<file path="src/rtl/mac_out_fifo.sv">
// Output buffer for the square-accumulate MAC: show-ahead FIFO with valid/ready drain and a sticky overflow flag.
// Optional MAC_OUT_FIFO_PEAK_EN adds a running-maximum `peak` port over accepted results.
module mac_out_fifo #(
    parameter int DATA_W = 20,
    parameter int DEPTH  = 8,
    parameter int CNT_W  = $clog2(DEPTH + 1)
) (
    input  logic              clk,
    input  logic              reset,
    input  logic [DATA_W-1:0] f_in,
    input  logic              valid_in,
    output logic [DATA_W-1:0] data_out,
    output logic              valid_out,
    input  logic              ready_in,
    output logic [CNT_W-1:0]  count,
    output logic              full,
    output logic              overflow
`ifdef MAC_OUT_FIFO_PEAK_EN
    ,
    output logic [DATA_W-1:0] peak
`endif
);

    localparam int PTR_W = $clog2(DEPTH);

    logic [DATA_W-1:0] mem [DEPTH];
    logic [PTR_W-1:0]  wr_ptr;
    logic [PTR_W-1:0]  rd_ptr;
    logic              push;
    logic              pop;
    logic              drop;

    // Outputs depend only on registered state, never on ready_in/valid_in.
    assign valid_out = (count != '0);
    assign full      = (count == CNT_W'(DEPTH));
    assign data_out  = valid_out ? mem[rd_ptr] : '0;

    assign pop  = valid_out && ready_in;
    assign push = valid_in && (!full || pop);
    assign drop = valid_in && full && !pop;

    always_ff @(posedge clk or negedge reset) begin
        if (!reset) begin
            wr_ptr   <= '0;
            rd_ptr   <= '0;
            count    <= '0;
            overflow <= 1'b0;
        end else begin
            if (push) wr_ptr <= wr_ptr + PTR_W'(1);
            if (pop)  rd_ptr <= rd_ptr + PTR_W'(1);
            case ({push, pop})
                2'b10:   count <= count + CNT_W'(1);
                2'b01:   count <= count - CNT_W'(1);
                default: count <= count;
            endcase
            if (drop) overflow <= 1'b1;
        end
    end

    // Storage is deliberately left out of reset; valid_out masks stale entries.
    always_ff @(posedge clk) begin
        if (push) mem[wr_ptr] <= f_in;
    end

`ifdef MAC_OUT_FIFO_PEAK_EN
    always_ff @(posedge clk or negedge reset) begin
        if (!reset) begin
            peak <= '0;
        end else if (push && (f_in > peak)) begin
            peak <= f_in;
        end
    end
`endif

endmodule

</file>
<file path="config.mk">
export PLATFORM = asap7
export DESIGN_NAME = mac_out_fifo
export DESIGN_NICKNAME = d
export VERILOG_FILES = /design/src/rtl/mac_out_fifo.sv
export SDC_FILE = /design/constraint.sdc
export NUM_CORES = 1
export LEC_CHECK = 0
export ABC_AREA = 1
export BUFFER_PORTS_ARGS = -buffer_cell BUFx2_ASAP7_75t_R
export CAP_MARGIN = 0
export CORE_MARGIN = 2.5
export CORE_UTILIZATION = 60
export CORNER = BC
export CTS_BUF_LIST = BUFx4_ASAP7_75t_R
export DETAILED_ROUTE_END_ITERATION = 16
export PLACE_DENSITY = 0.76
export SYNTH_ARGS = -nofsm -noshare
export SYNTH_HDL_FRONTEND = slang
export SYNTH_SLANG_ARGS = --single-unit
</file>
<file path="constraint.sdc">
# times in ps, capacitances in fF
create_clock -name clk -period 220 [get_ports clk]
set_input_delay 11 -clock clk [delete_from_list [all_inputs] [get_ports clk]]
set_output_delay 11 -clock clk [all_outputs]
set_load 10 [all_outputs]
</file>
=== After elaboration in Yosys (flattened, before gate mapping) ===
Memories as Yosys holds them, arrays and structs flattened.
Cells that the tools add are included.

* RAM bits: 160
* Latch bits: 0
* Bits of input ports: 24
* Memory bits (read-only): 0
* Register bits after elaboration: 11
* Memories: 1

{| class="wikitable"
|+ Memories
! memory !! depth !! width !! rd ports !! clocked after Yosys merged registers in !! wr ports !! line !! RTL
|-
| mem || 8 || 20 || 1 || 0 || 1 || 26 || <nowiki>logic [DATA_W-1:0] mem [DEPTH];</nowiki>
|}

* Magnitude comparators: 0
* Mux-type cells: 4
* Bitwise operators: 0
* Reduce and logical (&&, ||, !) cells: 9
* Eq/ne operators: 3
* Multipliers: 0
* Shift operators: 0
* Add/subtract/negate cells: 4
* Div/mod/pow operators: 0

{| class="wikitable"
|+ Operators with widths
! cell !! number
|-
| $mux W20 || 1
|-
| $pmux W4 S2 || 1
|-
| $add A3 B1 Y3 const B || 2
|-
| $add A4 B1 Y4 const B || 1
|-
| $eq A4 B4 Y1 const B || 1
|-
| $logic_and A1 B1 Y1 || 4
|-
| $reduce_bool A4 Y1 || 1
|-
| $sub A4 B1 Y4 const B || 1
|-
| $eq A2 B1 Y1 const B || 1
|-
| $eq A2 B2 Y1 const B || 1
|-
| $logic_not A1 Y1 || 2
|-
| $mux W1 || 2
|-
| $reduce_bool A2 Y1 || 1
|-
| $logic_or A1 B1 Y1 || 1
|}

=== Longest topological paths before layout ===
Gate-level depths: netlist of run 1.

* Depth in word-level cells: 6
* Mapped depth: 10

=== Least setup slack after synthesis of run 1 ===
OpenSTA, ideal clock, no wires.

* Kind: register to output
* Start: register count[1]
* End: output port data_out[10]
* Cell stages (with the launch flop): 7
* Slack: -16.0 ps
* Data arrival time: 225.0 ps
* Cells stage by stage: DFFASRHQNx1 > NAND2x2 > NOR2x1 > INVx1 > BUFx3 > OAI21x1 > NOR2x1

* Cells in the longest elaborated chain, start to end: 2

{| class="wikitable"
|+ RTL lines
! item !! line !! RTL
|-
| start, declared || 15 || <nowiki>output logic [CNT_W-1:0] count,</nowiki>
|-
| start signal, assigned || 52 || <nowiki>2'b10: count <= count + CNT_W'(1);</nowiki>
|-
| start signal, assigned || 53 || <nowiki>2'b01: count <= count - CNT_W'(1);</nowiki>
|-
| start signal, assigned || 54 || <nowiki>default: count <= count;</nowiki>
|-
| $reduce_bool A4 Y1 || 34 || <nowiki>assign valid_out = (count != '0);</nowiki>
|-
| named net valid_out || 13 || <nowiki>output logic valid_out,</nowiki>
|-
| $mux W20 || 36 || <nowiki>assign data_out = valid_out ? mem[rd_ptr] : '0;</nowiki>
|-
| end, declared || 12 || <nowiki>output logic [DATA_W-1:0] data_out,</nowiki>
|}

The timed path passes the listed nets, and every way through them passes these cells.

=== Worst setup path after layout of run 1 ===
* Start: register rd_ptr[0]
* End: output port data_out[5]

* Cells in the longest elaborated chain, start to end: 2

{| class="wikitable"
|+ RTL lines
! item !! line !! RTL
|-
| start, declared || 28 || <nowiki>logic [PTR_W-1:0] rd_ptr;</nowiki>
|-
| start signal, assigned || 50 || <nowiki>if (pop) rd_ptr <= rd_ptr + PTR_W'(1);</nowiki>
|-
| $mem_v2 Z8 W20 || n/a ||
|-
| $mux W20 || 36 ||
|}

No other way between the ends.

==> results of run 1 <==
state kept, by name, summed over array words and instances (netlist names):
register / flops
count: 4
mem: 160
overflow: 1
rd_ptr: 3
wr_ptr: 3
critical path, stage by stage (launching register included):
cell,delay [ps]
DFFASRHQNx1,52
INVx2,17
NOR2x2,22
BUFx4f,23
AO221x1,24
OAI21x1,12
NOR2x1,11
BUFx6f,17
cells by family after synthesis:
group | count (synthesis) | share of synthesized area [%]
simple gates | 377 | 26.38
compound gates | 317 | 25.82
buf+inv | 273 | 11.45
flops | 171 | 35.18
xor+xnor | 9 | 0.9992
fa+ha+maj | 1 | 0.1413
other cells | 1 | 0.03028
Yosys cell counts (2+ instances only):
master       count  share of area, %
OAI21x1         19               1.5
INVx1          174               5.3
XOR2x2           7              0.78
AO21x1          41               2.5
AND3x1           6              0.36
NOR2x1         264                16
DFFASRHQNx1     11               2.9
AOI21x1        161                13
NOR2x2          81               8.2
BUFx4            2              0.14
AOI211x1        10               1.2
AND2x2           3              0.18
NAND2x2          5              0.50
BUFx5            3              0.24
BUFx2           63               3.2
BUFx12f          5              0.91
OA21x2          56               4.0
BUFx6f           3              0.30
NAND2x1         15              0.91
AND2x4           2              0.20
AOI221x1        15               2.1
DFFHQNx1       160                32
XNOR2x2          2              0.22
BUFx3           21               1.3
AO221x1         15               1.5
cell type report:
cell class	instances	area (µm²)	share of cell area [%]
multi-input combinational	704	77.87	47.49
sequential	171	50.83	30.99
clock inverter	15	1.866	1.138
tap	112	3.266	1.992
clock buffer	17	1.735	1.058
inverter	175	7.771	4.739
tie	11	0.4811	0.2934
timing repair buffer	201	20.16	12.30
worst max path at each step:
stage                                 to  slack [ps]  cells past startpoint
global placement     mem[4][0]$_DFFE_PP_          10                      8
global route                data_out[17]         -39                      8
floorplan            mem[3][0]$_DFFE_PP_         -10                     10
detailed placement  mem[4][14]$_DFFE_PP_           8                      8
finish                       data_out[5]         -30                      7
CTS                         data_out[17]         -30                      8
layer usage:
metal	up-vias	global-route usage, %	share of wire, %
M5	0	1.447	1.3
M4	38	2.392	11
M1	3829	-	-
M3	568	19.50	52
M6	0	0	0
M2	5464	20.60	36
M7	-	0	0
timing repair:
action                     4_1_cts  5_1_grt
setup buffers                   12        5
hold endpoints to repair       178        5
setup endpoints to repair       21       78
hold buffers                    64        3
pin swaps                       12       10
cloned                           1        4
gates resized for setup         84       39
stage by stage:
| stage | TNS (ps) | hold WS [ps] | power, mW |
|---|---|---|---|
| 6_report | -536.4 | 2.211 | 8.989 |
| 2_1_floorplan | -645.8 | -5.904 | 7.120 |
| 5_1_grt | -776.2 | 0.3404 | 9.284 |
| 3_5_place_dp | 0 | 14.85 | 7.786 |
| 3_3_place_gp | 0 | 15.14 | 7.751 |
| 4_1_cts | -465.8 | 0.05818 | 8.906 |
report_power, final:
group / switching, mW / internal, mW / total (mW)
clock: 0.482 / 0.236 / 0.718
combinational: 3.50 / 2.23 / 5.74
sequential: 0.229 / 2.31 / 2.53
==> flow_metrics.tcl, run 1 <==
set metrics [dict create \
    finalWorstPathRequiredPeriod_ps 250.0 \
    timing.hold.worst.class "in2reg" \
    timing.hold.worst_endpoint "mem[3][16]$_DFFE_PP_" \
    synth_area_um2 144.5 \
    deepest_clock_path_buffer_count 2 \
    gp_congestion 0.5469 \
    dr.pass1.iters 3 \
    cp_data_arrival_time_ps 239 \
    result_of_the_run "finished with violations" \
    cell_total_after_placement 1285 \
    hold_viol_final 0 \
    timing.final.ws_setup_ps -29.96 \
    synth-main-ff-cell "DFFHQNx1" \
    row_count 56 \
    finalCritPeriodShare_pct 113.6 \
    floorplan.io_pins 51 \
    crit_start "rd_ptr[0]$_DFFE_PN0P_" \
    critPathLaunchType "register" \
    netlist-cell-type-count 30 \
    post_synthesis_cell_count 1149 \
    asyncSetResetFlopFracSynth_pct 6.433 \
    clock_tree.htree_level_count 4 \
    post-dp-hpwl_um 2075 \
    drv_cap 0 \
    reg2reg_to "mem[3][8]$_DFFE_PP_" \
    grtUsageTotal_pct 9.122 \
    finalNonFillerCells 1406 \
    critical_path.max_fanout 6 \
    failed_checks "negative setup slack" \
    cts_buffers 17 \
    antennaDiodeCount 0 \
    cts_sinks 171 \
    finalSetupViolations 20 \
    die_x_um 20.52 \
    wl_per_cell_um 2.220 \
    finalWirelength_um 3121 \
    critical_path_class "reg2out" \
    floorplan.initialDensity_pct 61.86 \
    max-vdd-ir-drop_v 0.02259 \
    floorplan.die.height_um 20.52 \
    m4_length_um 331 \
    power.density_cell_area_nw_per_um2 54820 \
    crit_path_end_kind "primary output" \
    required_worst_endpoint_ps 209 \
    r2r-start "count[1]$_DFFE_PN0P_" \
    r2r_cells 10 \
    synth_warnings 1 \
    n_fill_cell 1229 \
    clock_latency_ps 59 \
    m3_wirelength_from_detailed_routing_um 1631 \
    post_route_cells_drive_above_1_share_pct 31.53 \
    gr-total-overflow 0 \
    reg2reg_setup_slack_ps 1 \
    first_global_vias 8917 \
    clock_tree_from_tritoncts "built" \
    die_area_um2 420.9 \
    layout.cells.most_common "NOR2x1" \
    final_area_um2 164.0 \
    drt-m2-wl_um 1117 \
    dr.first_iter.drc_count 236 \
    min-delay-start "f_in[16]" \
    grt_max_degree 37 \
    layout-area-overhead-vs-synth_pct 13.51 \
    setup_repair_after_global_routing_missed_its_margin "true" \
    post_synth.cell_area_avg_um2 0.1257 \
    finish.utilization_pct 70.22 \
    clk_root_buffer_cell "BUFx4" \
    post_dr_vias_cell 7.041 \
    drtAntennaViolNets 0 \
    fmax_mhz 4001 \
    remaining_drc_errors 0 \
    final_cell_mix "NOR2x1 (251), INVx1 (170), AOI21x1 (161)" \
    detailroute.via_count 9899 \
    worst_setup_hold_path_clk_slew_ps 23 \
    placed_area_um2 149.7 \
    numPortBuffers 50 \
    static-leakage-power_nw 90.01 \
    final-max-slew-violation-count 0 \
    tightestPinTransition_ps 95.05 \
    core_region_area_um2 233.5 \
    worst_hold_path_stage_count 5 \
    grt_pass1_wl_um 4830 \
    timing.slew.headroom_pct 70.30 \
    timing.clock.skew_ps 5.168 \
    num-nets-final 1306 \
    ys_ff_latch 171 \
    dp_slack_ps 8.473 \
    seq_area_frac_synth_pct 35.18 \
]
Power figures use the tool's default switching activity.
==> inputs of run 2 (changes only) <==
--- a/config.mk
+++ b/config.mk
@@ -9,7 +9,7 @@
 export BUFFER_PORTS_ARGS = -buffer_cell BUFx2_ASAP7_75t_R
 export CAP_MARGIN = 0
 export CORE_MARGIN = 2.5
-export CORE_UTILIZATION = 60
+export CORE_UTILIZATION = 57
 export CORNER = BC
 export CTS_BUF_LIST = BUFx4_ASAP7_75t_R
 export DETAILED_ROUTE_END_ITERATION = 16
==> constraint.sdc (replaced) <==
# times in ps, capacitances in fF
create_clock -name clk -period 210 [get_ports clk]
set_input_delay 10.5 -clock clk [delete_from_list [all_inputs] [get_ports clk]]
set_output_delay 10.5 -clock clk [all_outputs]
set_load 10 [all_outputs]
==> flow_metrics.tcl, run 2 (same netlist as run 1, synthesis figures left out) <==
set metrics [dict create \
    failed_checks "negative setup slack" \
    wl_per_cell_um 2.386 \
    layout.cells.most_common "NOR2x1" \
    finish.utilization_pct 67.41 \
    static-leakage-power_nw 94.76 \
    core_region_area_um2 248.6 \
    tightestPinTransition_ps 96.02 \
    finalNonFillerCells 1416 \
    cp_data_arrival_time_ps 246 \
    dr.pass1.iters 4 \
    antennaDiodeCount 0 \
    power.combinational.fraction_pct 64.4 \
    timing.hold.worst.class "in2reg" \
    remaining_drc_errors 0 \
    max-vdd-ir-drop_v 0.01879 \
    cell_total_after_placement 1286 \
    first_global_vias 8783 \
    clock_tree.htree_level_count 4 \
    largest_register "mem" \
    cts_sinks 171 \
    final-seq-area_um2 50.83 \
    netSwitchingFraction_pct 46.80 \
    timing.clock.skew_ps 5.347 \
    clk_root_buffer_cell "BUFx4" \
    power.density_cell_area_nw_per_um2 56840 \
    detailroute.via_count 10100 \
    finalWorstPathRequiredPeriod_ps 256.9 \
    drv_cap 0 \
    setup_repair_after_global_routing_missed_its_margin "true" \
    finalWirelength_um 3379 \
    floorplan.io_pins 51 \
    grtUsageTotal_pct 8.528 \
    hold_viol_final 0 \
    worst_setup_hold_path_clk_slew_ps 23 \
    timing.slew.headroom_pct 70.00 \
    floorplan.initialDensity_pct 58.10 \
    internal-power_mw 5.068 \
    num-nets-final 1312 \
    dp_slack_ps 8.025 \
    gr-total-overflow 0 \
    cp_slowest_stage_delay_ps 58 \
    power.total_mw 9.527 \
    n_fill_cell 1200 \
    crit_path_end_kind "primary output" \
    final_cell_mix "NOR2x1 (244), INVx1 (171), AOI21x1 (161)" \
    switching_power_mw 4.458 \
    reg_top3 "mem: 160 flops, count: 4 flops" \
    multi_input_comb_area_um2 78.88 \
    critical_path.max_fanout 13 \
    final-max-slew-violation-count 0 \
    post_dr_vias_cell 7.134 \
    numPortBuffers 50 \
    timing.final.ws_setup_ps -46.86 \
    finalSetupViolations 112 \
    grt_pass1_wl_um 4750 \
    final_area_um2 167.6 \
    gp_congestion 0.5673 \
    finalCritPeriodShare_pct 122.3 \
    largest_register_ffs 160 \
    grt_max_degree 45 \
    critical_path_cell_sequence "INVx2, NOR2x2, BUFx6f, AO21x1, AOI211x1, NOR2x1, BUFx3" \
    clock_tree_from_tritoncts "built" \
    placed_area_um2 150.2 \
    pwr-share-seq_pct 27.9 \
    post_route_cells_drive_above_1_share_pct 32.69 \
    floorplan.die.height_um 20.92 \
    critPathLaunchType "register" \
    critical_path_class "reg2out" \
    post-dp-hpwl_um 2024 \
    drtAntennaViolNets 0 \
    result_of_the_run "finished with violations" \
    whs_ps 1.736 \
    required_worst_endpoint_ps 200 \
    die_area_um2 437.6 \
    clock_latency_ps 59 \
    power.share.clock_pct 7.7 \
    crit_path_top_delay_cell "DFFASRHQNx1" \
    die_x_um 20.92 \
    fmax_mhz 3893 \
    cts_buffers 17 \
    dr.first_iter.drc_count 157 \
    layout-area-overhead-vs-synth_pct 16.02 \
    totalNegativeSetupSlack_ps -1206 \
    row_count 58 \
    reg2reg_setup_slack_ps -11 \
    deepest_clock_path_buffer_count 2 \
]
run 2: cell types whose count changed in the layout (fill, tap and decap cells not counted), moves of 3 or more:
cell / delta
BUFx4f: +5
NAND2x1: -4
BUFx16f: +3
INVx3: -4
BUFx3: -7
NOR2x2: +7
INVx6: -4
INVx4: +3
NAND2x2: +4
NOR2x1: -7
BUFx2: -13
BUFx6f: +12
run 2: cell type report:
cell class / instances / share of cell area, %
Timing Repair Buffer: 205 / 13.75
Inverter: 175 / 4.619
Multi-Input combinational cell: 706 / 47.06
Sequential cell: 171 / 30.33
Clock buffer: 18 / 1.096
Tie cell: 11 / 0.2871
Clock inverter: 14 / 0.8438
Tap cell: 116 / 2.018
run 2: worst paths after layout:
kind | cells after the start | to | start
worst max register to register | 11 | mem[4][13]$_DFFE_PP_ | count[1]$_DFFE_PN0P_
worst min register to register | 3 | mem[5][14]$_DFFE_PP_ | mem[5][14]$_DFFE_PP_
worst min-delay path | 5 | mem[6][8]$_DFFE_PP_ | f_in[8]
max in group asynchronous | 6 | wr_ptr[1]$_DFFE_PN0P_ | reset
min in group asynchronous | 6 | count[1]$_DFFE_PN0P_ | reset
worst max-delay path | 7 | data_out[6] | rd_ptr[0]$_DFFE_PN0P_
run 2: layer usage:
layer	vias to the layer above	wire, µm	GRT usage (%)
M4	59	423	2.415
M3	684	1737	18.52
M1	3843	-	-
M2	5516	1170	19.02
M6	0	0	0
M7	-	0	0
M5	0	47	1.074
run 2: worst max-delay path: cells and delay by family, from the launching register on:
kind	cells	cell delay [ps]
AO/OA/AOI/OAI	2	33
buffers and inverters	3	60
flip-flops	1	58
AND/OR/NAND/NOR	2	30
run 2: timing repair:
item / 4_1_cts / 5_1_grt
gates cloned: 2 / 18
setup buffers: 7 / 17
hold buffers: 54 / 3
gates resized for setup: 63 / 80
endpoints found under the hold margin: 175 / 5
pin swaps: 2 / 38
endpoints found under the setup margin: 21 / 96
run 2: power by group through the flow:
stage	combinational, mW	sequential (mW)	clock, mW
after global routing	6.35	2.69	0.764
after CTS	5.77	2.66	0.729
after global placement	5.40	2.72	0
final	6.13	2.66	0.734
after floorplan	4.79	2.69	0
after detailed placement	5.43	2.72	0
==> inputs of run 3 (changes only) <==
--- a/config.mk
+++ b/config.mk
@@ -8,7 +8,6 @@
 export ABC_AREA = 1
 export BUFFER_PORTS_ARGS = -buffer_cell BUFx2_ASAP7_75t_R
 export CAP_MARGIN = 0
-export CORE_MARGIN = 2.5
 export CORE_UTILIZATION = 57
 export CORNER = BC
 export CTS_BUF_LIST = BUFx4_ASAP7_75t_R
==> flow_metrics.tcl, run 3 (same netlist as run 1, synthesis figures left out) <==
set metrics [dict create \
    reg_top3 "mem: 160 flops, count: 4 flops" \
    netSwitchingFraction_pct 46.39 \
    critical_path_class "reg2out" \
    reg2reg_setup_slack_ps -5 \
    internal-power_mw 4.993 \
    dr.first_iter.drc_count 186 \
    first_global_vias 8843 \
    final_area_um2 163.0 \
    finish.utilization_pct 65.56 \
    floorplan.die.height_um 17.92 \
    clock_tree.htree_level_count 4 \
    cts_buffers 17 \
    timing.clock.skew_ps 6.624 \
    finalNonFillerCells 1393 \
    dr.pass1.iters 4 \
    timing.slew.headroom_pct 66.71 \
    power.density_cell_area_nw_per_um2 57150 \
    required_worst_endpoint_ps 200 \
    post-dp-hpwl_um 1913 \
    finalCritPeriodShare_pct 120.3 \
    gp_congestion 0.5510 \
    fmax_mhz 3959 \
    core_region_area_um2 248.6 \
    drt-m2-wl_um 1074 \
    gr-total-overflow 0 \
    die_x_um 17.92 \
    totalNegativeSetupSlack_ps -747.6 \
    finalWirelength_um 2989 \
    critical_path.max_fanout 31 \
    drv_cap 0 \
    timing.final.ws_setup_ps -42.61 \
    result_of_the_run "finished with violations" \
    timing.hold.worst.class "in2reg" \
    crit_path_end_kind "primary output" \
    numPortBuffers 50 \
    hold_viol_final 0 \
    final_cell_mix "NOR2x1 (251), INVx1 (171), AOI21x1 (161)" \
    remaining_drc_errors 0 \
    num-nets-final 1289 \
    setup_repair_after_global_routing_missed_its_margin "true" \
    floorplan.io_pins 51 \
    failed_checks "negative setup slack" \
    r2r_cells 10 \
    cts_sinks 171 \
    power.share.clock_pct 7.7 \
    clock_latency_ps 59 \
    grt_max_degree 41 \
    grtUsageTotal_pct 11.33 \
    post_route_cells_drive_above_1_share_pct 30.78 \
    deepest_clock_path_buffer_count 2 \
    largest_register "mem" \
    placed_area_um2 150.5 \
    m4_length_um 353 \
    worst_setup_hold_path_clk_slew_ps 22 \
    clock_tree_from_tritoncts "built" \
    switching_power_mw 4.321 \
    cell_total_after_placement 1286 \
    m3_wirelength_from_detailed_routing_um 1516 \
    floorplan.initialDensity_pct 58.10 \
    layout.cells.most_common "NOR2x1" \
    critPathLaunchType "register" \
    static-leakage-power_nw 89.77 \
    drtAntennaViolNets 0 \
    finalWorstPathRequiredPeriod_ps 252.6 \
    n_fill_cell 1300 \
    finalSetupViolations 40 \
    post_dr_vias_cell 7.034 \
    detailroute.via_count 9799 \
    wl_per_cell_um 2.146 \
    pwr-share-seq_pct 28.6 \
    final-max-slew-violation-count 0 \
    die_area_um2 321.1 \
    power.combinational.fraction_pct 63.8 \
    worst_hold_path_stage_count 5 \
    max-vdd-ir-drop_v 0.02785 \
    antennaDiodeCount 0 \
    layout-area-overhead-vs-synth_pct 12.83 \
    cp_data_arrival_time_ps 242 \
    dp_slack_ps 8.502 \
    grt_pass1_wl_um 4588 \
    row_count 58 \
    clk_root_buffer_cell "BUFx4" \
    largest_register_ffs 160 \
    tightestPinTransition_ps 106.5 \
]
-- run 3: routing by layer --
metal / part of all wire (%) / up-vias / global-route usage, %
M1: - / 3796 / -
M3: 51 / 598 / 23.68
M6: 0 / 0 / 0
M5: 1.5 / 0 / 1.875
M4: 12 / 60 / 2.459
M7: 0 / - / 0
M2: 36 / 5345 / 26.92
-- run 3: final timing paths --
check,to,startpoint
max in group asynchronous,rd_ptr[1]$_DFFE_PN0P_,reset
max,data_out[4],rd_ptr[0]$_DFFE_PN0P_
min reg2reg,mem[5][10]$_DFFE_PP_,mem[5][10]$_DFFE_PP_
min in group asynchronous,count[2]$_DFFE_PN0P_,reset
max reg2reg,mem[4][3]$_DFFE_PP_,count[2]$_DFFE_PN0P_
min,mem[3][2]$_DFFE_PP_,f_in[2]
-- run 3: area by class of cell --
| type | instances | area [µm²] | share of cell area, % |
|---|---|---|---|
| Clock buffer | 20 | 2.041 | 1.252 |
| Clock inverter | 12 | 0.9331 | 0.5725 |
| Inverter | 175 | 7.771 | 4.768 |
| Multi-Input combinational cell | 705 | 78.21 | 47.98 |
| Sequential cell | 171 | 50.83 | 31.18 |
| Tap cell | 116 | 3.383 | 2.075 |
| Tie cell | 11 | 0.4811 | 0.2952 |
| Timing Repair Buffer | 183 | 19.35 | 11.87 |
-- run 3: power groups by stage --
stage / Sequential (mW) / Clock [mW] / Combinational [mW]
final: 2.66 / 0.715 / 5.94
after global placement: 2.72 / 0 / 5.37
after global routing: 2.69 / 0.751 / 6.17
after floorplan: 2.69 / 0 / 4.79
after CTS: 2.66 / 0.718 / 5.87
after detailed placement: 2.73 / 0 / 5.41
-- run 3: through the flow --
step / hold WS [ps] / power (mW)
6_report: 2.918 / 9.314
5_1_grt: 0.3620 / 9.610
4_1_cts: 0.06502 / 9.246
3_5_place_dp: 15.00 / 8.132
3_3_place_gp: 14.99 / 8.093
2_1_floorplan: -6.404 / 7.481
-- run 3: critical path, cell delays in order (launching register included) --
cell and delay [ps]:
DFFASRHQNx1 48, BUFx3 21, BUFx10 19, AO21x1 26
AO21x1 17, AOI221x1 12, BUFx3 23
-- run 3: timing repair --
action                     in CTS  in global routing
hold endpoints to repair      176                  3
setup buffers                   7                  7
hold buffers                   54                  3
cloned                          2                  5
setup endpoints to repair      21                 39
gates resized for setup        92                 20
pin swaps                       7                  9
